[src/rtl/prbs_pkg.sv]
// Shared constants for the PRBS9 link-test receive path: LFSR taps, FSM encoding
// and default lock/loss tuning.
package prbs_pkg;

   localparam int unsigned TAP_A = 8;
   localparam int unsigned TAP_B = 4;

   localparam logic [1:0] IDLE   = 2'd0;
   localparam logic [1:0] SYNC   = 2'd1;
   localparam logic [1:0] LOCKED = 2'd2;
   localparam logic [1:0] DONE   = 2'd3;

   localparam int unsigned SYNC_LEN_DEF = 16;
   localparam int unsigned LOSS_WIN_DEF = 64;
   localparam int unsigned LOSS_THR_DEF = 8;

   // History depth of PRBS9; prediction is only meaningful once this many bits are in.
   localparam logic [3:0] FILL_FULL = 4'd9;

endpackage

[src/rtl/prbs9_lfsr_core.sv]
// PRBS9 history register: shifts in either the received bit (sync) or its own
// prediction (free-running reference once locked).
module prbs9_lfsr_core
   import prbs_pkg::*;
(
   input  logic i_clk,
   input  logic i_rst,
   input  logic i_en,
   input  logic i_load_pred,
   input  logic i_rx_bit,
   output logic o_pred
);

   logic [8:0] r_hist;
   logic       w_load_bit;

   assign o_pred     = r_hist[TAP_A] ^ r_hist[TAP_B];
   assign w_load_bit = i_load_pred ? o_pred : i_rx_bit;

   always_ff @(posedge i_clk) begin
      if (i_rst) begin
         r_hist <= '0;
      end else if (i_en) begin
         r_hist <= {r_hist[7:0], w_load_bit};
      end
   end

endmodule

[src/rtl/prbs9_ber_ctrl.sv]
// PRBS9 receive controller: self-synchronises a reference to rx, then counts
// compared bits and errors over a window, re-syncing on loss of lock.
module prbs9_ber_ctrl
   import prbs_pkg::*;
#(
   parameter int unsigned CNT_W    = 32,
   parameter int unsigned SYNC_LEN = SYNC_LEN_DEF,
   parameter int unsigned LOSS_WIN = LOSS_WIN_DEF,
   parameter int unsigned LOSS_THR = LOSS_THR_DEF
) (
   input  logic             i_clk,
   input  logic             i_rst,
   input  logic             i_start,
   input  logic [CNT_W-1:0] i_win_len,
   input  logic             i_rx_valid,
   input  logic             i_rx_bit,
   output logic             o_busy,
   output logic             o_locked,
   output logic             o_done,
   output logic [CNT_W-1:0] o_bit_count,
   output logic [CNT_W-1:0] o_err_count,
   output logic [7:0]       o_loss_count
);

   localparam int unsigned MW = $clog2(SYNC_LEN + 1);
   localparam int unsigned BW = $clog2(LOSS_WIN + 1);
   localparam int unsigned EW = $clog2(LOSS_THR + 1);
   localparam logic [MW-1:0] SYNC_V   = MW'(SYNC_LEN);
   localparam logic [BW-1:0] BLK_LAST = BW'(LOSS_WIN - 1);
   localparam logic [EW-1:0] THR_V    = EW'(LOSS_THR);

   logic [1:0]       r_state, w_state_nxt;
   logic [CNT_W-1:0] r_win_len;
   logic [CNT_W-1:0] r_bit_count, w_bit_nxt, w_bit_inc;
   logic [CNT_W-1:0] r_err_count, w_err_nxt, w_err_inc;
   logic [7:0]       r_loss_count, w_loss_nxt, w_loss_inc;
   logic [3:0]       r_fill, w_fill_nxt;
   logic [MW-1:0]    r_match, w_match_nxt, w_match_inc;
   logic [BW-1:0]    r_blk_cnt, w_blk_cnt_nxt;
   logic [EW-1:0]    r_blk_err, w_blk_err_nxt, w_blk_err_inc;
   logic             w_pred, w_mis, w_hist_en, w_load_pred;

   prbs9_lfsr_core u_lfsr (
      .i_clk       (i_clk),
      .i_rst       (i_rst),
      .i_en        (w_hist_en),
      .i_load_pred (w_load_pred),
      .i_rx_bit    (i_rx_bit),
      .o_pred      (w_pred)
   );

   assign w_mis         = i_rx_bit ^ w_pred;
   assign w_bit_inc     = (&r_bit_count)  ? r_bit_count  : r_bit_count + CNT_W'(1);
   assign w_err_inc     = (&r_err_count)  ? r_err_count  : r_err_count + CNT_W'(1);
   assign w_loss_inc    = (&r_loss_count) ? r_loss_count : r_loss_count + 8'd1;
   assign w_match_inc   = r_match + MW'(1);
   assign w_blk_err_inc = r_blk_err + EW'(w_mis);

   always_comb begin
      w_state_nxt   = r_state;
      w_bit_nxt     = r_bit_count;
      w_err_nxt     = r_err_count;
      w_loss_nxt    = r_loss_count;
      w_fill_nxt    = r_fill;
      w_match_nxt   = r_match;
      w_blk_cnt_nxt = r_blk_cnt;
      w_blk_err_nxt = r_blk_err;
      w_hist_en     = 1'b0;
      w_load_pred   = 1'b0;
      if (i_start) begin
         w_state_nxt = SYNC;
         w_bit_nxt   = '0;
         w_err_nxt   = '0;
         w_loss_nxt  = '0;
         w_fill_nxt  = '0;
         w_match_nxt = '0;
      end else if (i_rx_valid) begin
         case (r_state)
            SYNC: begin
               w_hist_en = 1'b1;
               if (r_fill != FILL_FULL) begin
                  w_fill_nxt = r_fill + 4'd1;
               end else if (!w_mis) begin
                  w_match_nxt = w_match_inc;
                  if (w_match_inc == SYNC_V) begin
                     w_state_nxt   = LOCKED;
                     w_blk_cnt_nxt = '0;
                     w_blk_err_nxt = '0;
                  end
               end else begin
                  w_match_nxt = '0;
               end
            end
            LOCKED: begin
               w_hist_en   = 1'b1;
               w_load_pred = 1'b1;
               w_bit_nxt   = w_bit_inc;
               if (w_mis) w_err_nxt = w_err_inc;
               if (r_blk_cnt == BLK_LAST) begin
                  w_blk_cnt_nxt = '0;
                  w_blk_err_nxt = '0;
               end else begin
                  w_blk_cnt_nxt = r_blk_cnt + BW'(1);
                  w_blk_err_nxt = w_blk_err_inc;
               end
               // Window completion wins over a loss detected on the same bit.
               if ((r_win_len != '0) && (w_bit_inc == r_win_len)) begin
                  w_state_nxt = DONE;
               end else if (w_blk_err_inc == THR_V) begin
                  w_state_nxt = SYNC;
                  w_loss_nxt  = w_loss_inc;
                  w_fill_nxt  = '0;
                  w_match_nxt = '0;
               end
            end
            default: ;
         endcase
      end
   end

   always_ff @(posedge i_clk) begin
      if (i_rst) begin
         r_state      <= IDLE;
         r_win_len    <= '0;
         r_bit_count  <= '0;
         r_err_count  <= '0;
         r_loss_count <= '0;
         r_fill       <= '0;
         r_match      <= '0;
         r_blk_cnt    <= '0;
         r_blk_err    <= '0;
      end else begin
         r_state      <= w_state_nxt;
         r_bit_count  <= w_bit_nxt;
         r_err_count  <= w_err_nxt;
         r_loss_count <= w_loss_nxt;
         r_fill       <= w_fill_nxt;
         r_match      <= w_match_nxt;
         r_blk_cnt    <= w_blk_cnt_nxt;
         r_blk_err    <= w_blk_err_nxt;
         if (i_start) r_win_len <= i_win_len;
      end
   end

   assign o_busy       = (r_state == SYNC) || (r_state == LOCKED);
   assign o_locked     = (r_state == LOCKED);
   assign o_done       = (r_state == DONE);
   assign o_bit_count  = r_bit_count;
   assign o_err_count  = r_err_count;
   assign o_loss_count = r_loss_count;

endmodule

[config.mk]
export PLATFORM = ihp-sg13g2
export DESIGN_NAME = prbs9_ber_ctrl
export DESIGN_NICKNAME = d
export VERILOG_FILES = /design/src/rtl/prbs_pkg.sv /design/src/rtl/prbs9_lfsr_core.sv /design/src/rtl/prbs9_ber_ctrl.sv
export SDC_FILE = /design/constraint.sdc
export NUM_CORES = 1
export LEC_CHECK = 0
export BUFFER_PORTS_ARGS = -buffer_cell sg13g2_buf_2
export CORE_ASPECT_RATIO = 0.6
export CORE_MARGIN = 22
export CORE_UTILIZATION = 60
export DETAILED_ROUTE_END_ITERATION = 10
export GPL_ROUTABILITY_DRIVEN = 0
export PLACE_DENSITY = 0.84
export SYNTH_ARGS = -nofsm -noshare
export SYNTH_HDL_FRONTEND = slang
export SYNTH_SLANG_ARGS = --single-unit
[constraint.sdc]
create_clock -name i_clk -period 5.55 [get_ports i_clk]
set_input_delay 0.555 -clock i_clk [delete_from_list [all_inputs] [get_ports i_clk]]
set_output_delay 0.555 -clock i_clk [all_outputs]
set_load 0.03 [all_outputs]
==> run summary, run 1 <==
Avg Cell Area, Syn = 14.6 sq um
Pre-CTS setup slack = 2.70 ns
Die area = 42700 sq um
Max VDD drop = 3570 uV
Unrepaired setup endpoints after global routing = false
Worst-skew pair later-pin latency = 0.37 ns
TritonCTS clock tree = built
Initial antenna violation count = 0
Total cell area at the placement stage = 17000 sq um
Tapcells = 0
Slowest CP cell = nor3_1
Startpoint types = register
Root Driver = buf_8
Leakage = 517 nW
Critical Path Stages = 14
Via count = 8371
Overall Global Routing Usage = 11.1%
CP Capture Type = register
Floorplan core area = 25100 sq um
First-pass DRT Iterations = 5
Critical path's top delay family = simple AND/OR/NAND/NOR gates
Cts hold-fix bufs = 0
Largest net degree at the start of global routing = 17
Io pins = 112
CP endpoint = o_loss_count[4]
Setup ws final = 2.56 ns
Avg WL per Cell = 26.8 um
Seq cells post-synth = 135
Port Buf Inserts = 111
Fin util = 73.9%
Setup TNS = 0 ns
Mapped Cells = 1068
Post-CTS setup buffer count = 0
N_diodes = 0
Hold_ws = 0.280 ns
Initial core utilization = 62.2%
Slew Viols, Final = 0
FMAX = 0.334 GHz
Max stage delay on crit path = 0.35 ns
FF-to-FF End = o_loss_count[4]
CTS Buf Count = 49
R2R setup slack = 2.56 ns
Cell area after synthesis = 15600 sq um
Overflow after GRT = 0
Final hold violations = 0
Worst setup path start = o_bit_count[8]
First DRT Iteration DRCs = 644
HP Class = reg2reg
Crit-path cells = buf_1 -> nand4_1 -> buf_1 -> nor3_1 -> nand3_1 -> buf_1 -> and4_1 -> o21ai_1 -> a221oi_1 -> nor2b_1 -> a221oi_1 -> buf_1 -> nand3_1 -> a21oi_2
Resized cells post-CTS = 0
Clock Pin Slew Worst Setup and Hold Paths = 0.03 ns
Layout cell share with drive strength beyond 1 = 13.2%
Reg-to-reg startpoint = o_bit_count[8]
Seq/Total Area, Yosys = 42.3%
Worst Skew = 0.00807 ns
Outcome = complete, but fails checks
Most used cell along the critical path = buf_1
# placed instances = 1283
Number of max-cap violations = 0
Die X = 252 um
WS Path Type = reg2reg
Area delta synth->final = 18.8%
Antenna-violating nets left = 0
Via/cell ratio = 6.25
DRC Markers = 0
Crit path time final = 2.99 ns
First-pass GRT wire length = 56.1 mm
Non-filler cells, final = 1339
Num rows = 32
Final period util = 53.9%
Maximum fanout along the worst path = 8
Worst-Margin Slew = 0.587 ns
Synth unique cells = 37
Die H = 169 um
Failing checks = fanout limit
Cell area after layout = 18600 sq um
Critical path arrival = 3.23 ns
Worst path bufs/invs = 4
Critical Path RT = 5.79 ns
Top FF cell, synth = dfrbpq_1
Setup-failing EPs final = 0
Tot Pwr = 2.65 mW
Clock sink total = 135
Slew margin rel. = 76.6%
Vias in the first global route = 8464
Max-fanout violation count = 1
DP HPWL = 28.3 mm
Pwr dens = 143 nW/um^2
Depth of the CTS H-tree = 5
Synthesis Warnings = 1
CTS Buffer Depth = 3
NumNets Final = 1371
Routed WL = 35.9 mm
Worst Reg2Reg Path Length in Cells = 14
## where the power goes
group          internal (mW)  switching [mW]
Clock                  0.857           0.358
Sequential              1.33          0.0111
Combinational         0.0318          0.0538
Total                   2.22           0.423
## state kept, by name, summed over array words and instances, names as in the netlist
signal	cells
r_win_len	32
r_blk_err	4
u_lfsr.r_hist	9
r_state	2
r_blk_cnt	7
o_err_count	32
o_bit_count	32
o_loss_count	8
r_match	5
r_fill	4
## cell usage after synthesis, drive strengths merged (4+ instances only)
master / number / area (sq um)
a21o: 16 / 203
a21oi: 100 / 940
a221oi: 13 / 189
a22oi: 12 / 130
and2: 42 / 381
and3: 10 / 127
and4: 19 / 276
buf: 95 / 1050
dfrbpq: 135 / 6610
inv: 37 / 201
mux2: 4 / 72.6
nand2: 113 / 827
nand2b: 49 / 445
nand3: 49 / 445
nand3b: 4 / 50.8
nand4: 41 / 446
nor2: 103 / 748
nor2b: 19 / 172
nor3: 48 / 457
nor4: 21 / 272
o21ai: 66 / 599
or2: 8 / 76.2
or3: 5 / 63.5
xnor2: 32 / 464
xor2: 22 / 319
## per-layer routing
layer   wire length, um  global-route usage [%]  vias to the layer above  share of wire (%)
Metal3            17100                    19.5                      379                 48
Metal5              494                   0.232                        -                1.4
Metal1                -                       -                     4172                  -
Metal2            16600                    25.1                     3777                 46
Metal4             1710                   0.239                       43                4.8
## layout make-up
type                    instances  area (sq um)
clock buffers                  49          1500
clock inverters                 7          38.1
fillers                      1153          6570
inverters                      37           201
multi-input cells             799          7750
flip-flops and latches        135          6610
tie cells                     135           980
repair buffers                177          1490
## placed cells by master, fill, tap and decap left out, drive strengths merged
master	n
nor2b	19
dfrbpq	135
and3	10
inv	44
a21o	16
a22oi	12
nor4	21
mux2	4
a21oi	100
xor2	22
or3	5
and2	42
and4	19
a221oi	13
nor3	48
o21ai	66
nand4	41
buf	226
tiehi	135
nand2	113
nand3b	4
nand3	49
nand2b	49
or4	3
xnor2	32
or2	8
nor2	103
## how the worst min path moves through the flow
stage | startpoint | end | slack (ns) | cells past startpoint
after floorplan | r_blk_cnt[6] | r_blk_cnt[6] | 0.26 | 2
after global placement | r_blk_cnt[6] | r_blk_cnt[6] | 0.27 | 2
after detailed placement | r_blk_cnt[6] | r_blk_cnt[6] | 0.27 | 2
after CTS | u_lfsr.r_hist[1] | u_lfsr.r_hist[2] | 0.28 | 2
after global routing | u_lfsr.r_hist[2] | u_lfsr.r_hist[3] | 0.30 | 2
final | r_blk_cnt[6] | r_blk_cnt[6] | 0.28 | 2
## worst register-to-register path, stage by stage (launching register included)
cell      delay, ns
dfrbpq_1       0.20
buf_1          0.17
nand4_1        0.22
buf_1          0.22
nor3_1         0.35
nand3_1        0.30
buf_1          0.18
and4_1         0.11
o21ai_1        0.10
a221oi_1       0.14
nor2b_1        0.12
a221oi_1       0.27
buf_1          0.23
nand3_1        0.15
a21oi_2        0.10
## logic make-up (layout without fill, tap and decap cells)
logic type | count (synthesis) | count (layout) | share of synthesized area (%)
AOI/OAI and AO/OA | 207 | 207 | 13.2
muxes | 4 | 4 | 0.464
buffers and inverters | 133 | 270 | 8.09
DFF | 135 | 135 | 42.3
and+or+nand+nor | 534 | 534 | 30.9
other | 1 | 135 | 0.0464
xor gates and xnor gates | 54 | 54 | 5.01
Note: power is estimated with default switching activity, not from simulation.
==> run 2, diff against run 1 <==
CORE_UTILIZATION = 54   (was 60)
PLACE_DENSITY = 0.8   (was 0.84)
clock period = 2.6 ns   (was 5.55 ns; I/O delays follow)
==> run summary, run 2 (synthesis results as in run 1) <==
DRC Markers = 0 (unchanged)
Pre-CTS setup slack = 0.0440 ns (-2.66 ns)
Fin util = 67.6% (-6.2 points)
Max Used Layer = Metal5
Setup-failing EPs final = 0 (unchanged)
First-pass GRT wire length = 56.6 mm (+0.89%)
# fillers = 1395 (+21%)
Floorplan core area = 28200 sq um (+12%)
Commonest non-fill, non-tap cells in the layout = 135 x dfrbpq_1, 135 x tiehi, 118 x buf_2, 118 x buf_1, 111 x nand2_1
Root Driver = buf_8
Slew Viols, Final = 0 (unchanged)
Critical Path RT = 2.84 ns (-2.95 ns)
Cell area after layout = 19100 sq um (+2.7%)
Detail Route Metal3 WL = 17.6 mm (+2.8%)
Setup ws final = 0.0272 ns (-2.53 ns)
Num rows = 34 (+6.3%)
Metal4 wire length = 1.65 mm (-3.5%)
Worst-skew pair later-pin latency = 0.37 ns (about the same)
Depth of the CTS H-tree = 5 (unchanged)
DP HPWL = 29.4 mm (+3.8%)
Startpoint types = register
Tot Pwr = 5.67 mW (+110%)
Routed WL = 37.6 mm (+4.6%)
Die X = 264 um (+4.5%)
NumNets Final = 1433 (+4.5%)
Overall Global Routing Usage = 10.4% (-0.67 points)
Maximum fanout along the worst path = 7 (-1)
Metal2 wire length = 17.6 mm (+5.8%)
Total cell area at the placement stage = 17300 sq um (+1.9%)
Largest net degree at the start of global routing = 17 (unchanged)
TritonCTS clock tree = built
Critical path arrival = 2.81 ns (-0.42 ns)
Worst-Margin Slew = 0.427 ns (-0.160 ns)
First-pass DRT Iterations = 5 (unchanged)
N_diodes = 0 (unchanged)
FMAX = 0.389 GHz (+16%)
Max-fanout violation count = 1 (unchanged)
Via count = 8544 (+2.1%)
Initial core utilization = 55.5% (-6.7 points)
Max VDD drop = 4110 uV (+15%)
Cts hold-fix bufs = 0 (unchanged)
Number of max-cap violations = 0 (unchanged)
Die area = 46300 sq um (+8.6%)
Avg WL per Cell = 26.8 um (about the same)
Pwr dens = 297 nW/um^2 (+110%)
Overflow after GRT = 0 (unchanged)
CTS Buffer Depth = 3 (unchanged)
Slew margin rel. = 83.0% (+6.4 points)
Via/cell ratio = 6.10 (-2.5%)
Final hold violations = 0 (unchanged)
Leakage = 674 nW (+30%)
Antenna-violating nets left = 0 (unchanged)
CTS Buf Count = 49 (unchanged)
Layout cell share with drive strength beyond 1 = 13.6% (+0.41 points)
Outcome = complete, but fails checks
CP Capture Type = register
Worst Skew = 0.00749 ns (-0.000579 ns)
Initial antenna violation count = 0 (unchanged)
WS Path Type = reg2reg
First DRT Iteration DRCs = 602 (-6.5%)
HP Class = in2reg
Clock Pin Slew Worst Setup and Hold Paths = 0.03 ns (about the same)
Tapcells = 0 (unchanged)
Failing checks = fanout limit
Vias in the first global route = 8420 (-0.52%)
Die H = 176 um (+4.0%)
Clock sink total = 135 (unchanged)
Port Buf Inserts = 111 (unchanged)
Final period util = 99.0% (+45 points)
Io pins = 112 (unchanged)
Area delta synth->final = 22.0%
Hold_ws = 0.0707 ns (-0.209 ns)
Crit path time final = 2.57 ns (-0.418 ns)
run 2: worst paths after layout:
path	startpoint	to	slack (ns)	cells past startpoint
worst max-delay path	o_bit_count[11]	o_bit_count[15]	0.03	22
worst min-delay path	i_win_len[15]	r_win_len[15]	0.07	3
worst max register to register	o_bit_count[11]	o_bit_count[15]	0.03	22
worst min register to register	r_blk_cnt[6]	r_blk_cnt[6]	0.28	2
run 2: worst max-delay path: stages, from the launching register on:
cell and delay, ns:
dfrbpq_1 0.24, nand4_1 0.14, buf_2 0.17, buf_1 0.14, nor4_1 0.25, xnor2_1 0.23, buf_1 0.12, buf_1 0.07
buf_1 0.07, buf_1 0.06, buf_1 0.08, buf_1 0.08, buf_1 0.07, buf_1 0.07, buf_1 0.07, buf_1 0.06
buf_1 0.06, buf_1 0.07, buf_1 0.07, buf_1 0.08, nand3_1 0.10, o21ai_1 0.07, nor2_1 0.07
run 2: power breakdown:
part / internal (mW) / total (mW) / switching, mW
registers: 2.85 / 2.87 / 0.0214
clock network: 1.83 / 2.61 / 0.781
logic: 0.0686 / 0.188 / 0.120
total: 4.74 / 5.67 / 0.922
run 2: area by class of cell:
class	instances	area, sq um	area share, %
Inverter	37	201	1.06
Clock inverter	7	38.1	0.200
Tie cell	135	980	5.14
Multi-Input combinational cell	799	7760	40.7
Clock buffer	49	1500	7.89
Timing Repair Buffer	239	1970	10.3
Sequential cell	135	6610	34.7
run 2: per-layer routing:
metal	global-route usage, %	up-vias
Metal1	-	4306
Metal3	18.2	352
Metal5	0.581	-
Metal2	23.3	3844
Metal4	0.179	42
run 2: stage by stage:
stage	cells	TNS, ns
global placement	1324	0
finish	1401	0
CTS	1380	0
detailed placement	1324	0
global route	1401	-0.121
floorplan	1202	0
run 2: what timing repair did:
item | in CTS | in global routing
setup buffers | 0 | 21
setup endpoints to repair | 0 | 10
resized for setup | 0 | 6
==> run 3, diff against run 2 <==
CORE_UTILIZATION = 59   (was 54)
PLACE_DENSITY = 0.83   (was 0.8)
clock period = 2.74 ns   (was 2.6 ns; I/O delays follow)
==> run summary, run 3 (synthesis results as in run 1) <==
Outcome = complete, but fails checks
Failing checks = fanout limit
Crit path time final = 2.58 ns (+0.00725 ns)
First-pass DRT Iterations = 5 (unchanged)
Via count = 8477 (-0.78%)
Port Buf Inserts = 111 (unchanged)
Max VDD drop = 9900 uV (+140%)
CTS Buf Count = 49 (unchanged)
Initial antenna violation count = 0 (unchanged)
Critical path's top delay family = compound AO/OA/AOI/OAI gates
Clock Pin Slew Worst Setup and Hold Paths = 0.03 ns (about the same)
TritonCTS clock tree = built
Cts hold-fix bufs = 0 (unchanged)
Total cell area at the placement stage = 17200 sq um (-0.55%)
R2R setup slack = 0.16 ns (+0.13 ns)
Avg WL per Cell = 27.2 um (+1.4%)
Worst-Margin Slew = 0.433 ns (+0.00576 ns)
Largest net degree at the start of global routing = 17 (unchanged)
Slowest CP cell = nor4_1
Number of max-cap violations = 0 (unchanged)
Num rows = 33 (-2.9%)
WS Path Type = reg2reg
Overall Global Routing Usage = 11.3% (+0.84 points)
Setup-failing EPs final = 0 (unchanged)
Depth of the CTS H-tree = 5 (unchanged)
Clock sink total = 135 (unchanged)
DP HPWL = 28.8 mm (-2.1%)
Max stage delay on crit path = 0.34 ns (+0.09 ns)
Crit-path cells = nand3_1 -> buf_2 -> nor4_1 -> a21o_1 -> a21o_1 -> nand4_1 -> a221oi_1 -> nor2b_1 -> a221oi_1 -> buf_8 -> a21o_1 -> a21oi_2
Tot Pwr = 5.38 mW (-5.1%)
Layout cell share with drive strength beyond 1 = 13.6% (-0.037 points)
Antenna-violating nets left = 0 (unchanged)
Slew Viols, Final = 0 (unchanged)
CTS Buffer Depth = 3 (unchanged)
Critical Path RT = 2.98 ns (+0.14 ns)
Tapcells = 0 (unchanged)
Die H = 170 um (-3.2%)
Unrepaired setup endpoints after global routing = false
CP endpoint = o_loss_count[1]
First-pass GRT wire length = 57.0 mm (+0.74%)
Critical Path Stages = 12 (-45%)
DRC Markers = 0 (unchanged)
First DRT Iteration DRCs = 704 (+17%)
Commonest non-fill, non-tap cells in the layout = 135 x dfrbpq_1, 135 x tiehi, 115 x buf_2, 111 x nand2_1, 103 x nor2_1
CP Capture Type = register
N_diodes = 0 (unchanged)
Die X = 254 um (-3.6%)
# placed instances = 1308 (-1.2%)
Leakage = 565 nW (-16%)
Worst Skew = 0.00678 ns (-0.000711 ns)
Maximum fanout along the worst path = 8 (+1)
Startpoint types = register
Most used cell along the critical path = a21o_1
FF-to-FF End = o_loss_count[1]
Area delta synth->final = 20.6%
Worst setup path start = o_bit_count[6]
Root Driver = buf_8
# fillers = 1219 (-13%)
Initial core utilization = 59.7% (+4.3 points)
Setup TNS = 0 ns (unchanged)
HP Class = in2reg
NumNets Final = 1400 (-2.3%)
Floorplan core area = 26200 sq um (-7.2%)
Via/cell ratio = 6.20 (+1.6%)
Hold Path Stages = 2 (-1)
Critical path arrival = 2.82 ns (about the same)
Max-fanout violation count = 1 (unchanged)
Final period util = 94.2% (-4.8 points)
FMAX = 0.388 GHz (-0.28%)
Worst Reg2Reg Path Length in Cells = 12 (-45%)
Die area = 43200 sq um (-6.7%)
Pwr dens = 285 nW/um^2 (-4.0%)
Vias in the first global route = 8463 (+0.51%)
Io pins = 112 (unchanged)
Worst-skew pair later-pin latency = 0.37 ns (about the same)
Worst path bufs/invs = 2 (-14)
Final hold violations = 0 (unchanged)
Overflow after GRT = 0 (unchanged)
Slew margin rel. = 82.7% (-0.23 points)
Routed WL = 37.2 mm (-0.94%)
Non-filler cells, final = 1368 (-2.4%)
Reg-to-reg startpoint = o_bit_count[6]
Cell area after layout = 18900 sq um (-1.1%)
run 3: power breakdown:
group          total [mW]  switching, mW  internal, mW
Sequential           2.72         0.0225          2.70
Combinational       0.176          0.111        0.0647
Clock                2.48          0.744          1.74
Total                5.38          0.877          4.50
run 3: final cells by class:
cell class	instances	area (sq um)	area share (%)
multi-input combinational	799	7770	41.2
sequential	135	6610	35.1
timing repair buffer	206	1750	9.29
clock buffer	49	1500	7.98
tie	135	980	5.20
inverter	37	201	1.07
clock inverter	7	38.1	0.202
run 3: how the worst min path moves through the flow:
stage / startpoint / end / slack [ns]
after floorplan: r_blk_cnt[6] / r_blk_cnt[6] / 0.26
after global placement: r_blk_cnt[6] / r_blk_cnt[6] / 0.27
after detailed placement: r_blk_cnt[6] / r_blk_cnt[6] / 0.27
after CTS: i_rst / r_win_len[14] / 0.04
after global routing: i_rst / r_win_len[14] / 0.05
final: i_rst / r_win_len[14] / 0.07
run 3: routing by layer:
metal	wire length (um)	share of wire (%)	vias to the layer above	GRT usage, %
Metal5	387	1.0	-	0.239
Metal4	1820	4.9	36	0.248
Metal3	17800	48	373	19.7
Metal2	17300	46	3839	25.6
Metal1	-	-	4229	-
run 3: timing repair:
action,CTS,global route
gates resized for setup,0,2
setup buffers,0,4
setup endpoints to repair,0,4
run 3: metrics by stage:
stage / utilization, % / worst slack, ns / hold slack (ns)
after CTS: 71.8 / 0.0878 / 0.0444
after global placement: 65.9 / 0.189 / 0.267
final: 72.1 / 0.160 / 0.0655
after detailed placement: 65.9 / 0.107 / 0.270
after floorplan: - / 0.503 / 0.256
after global routing: 72.1 / 0.0185 / 0.0523
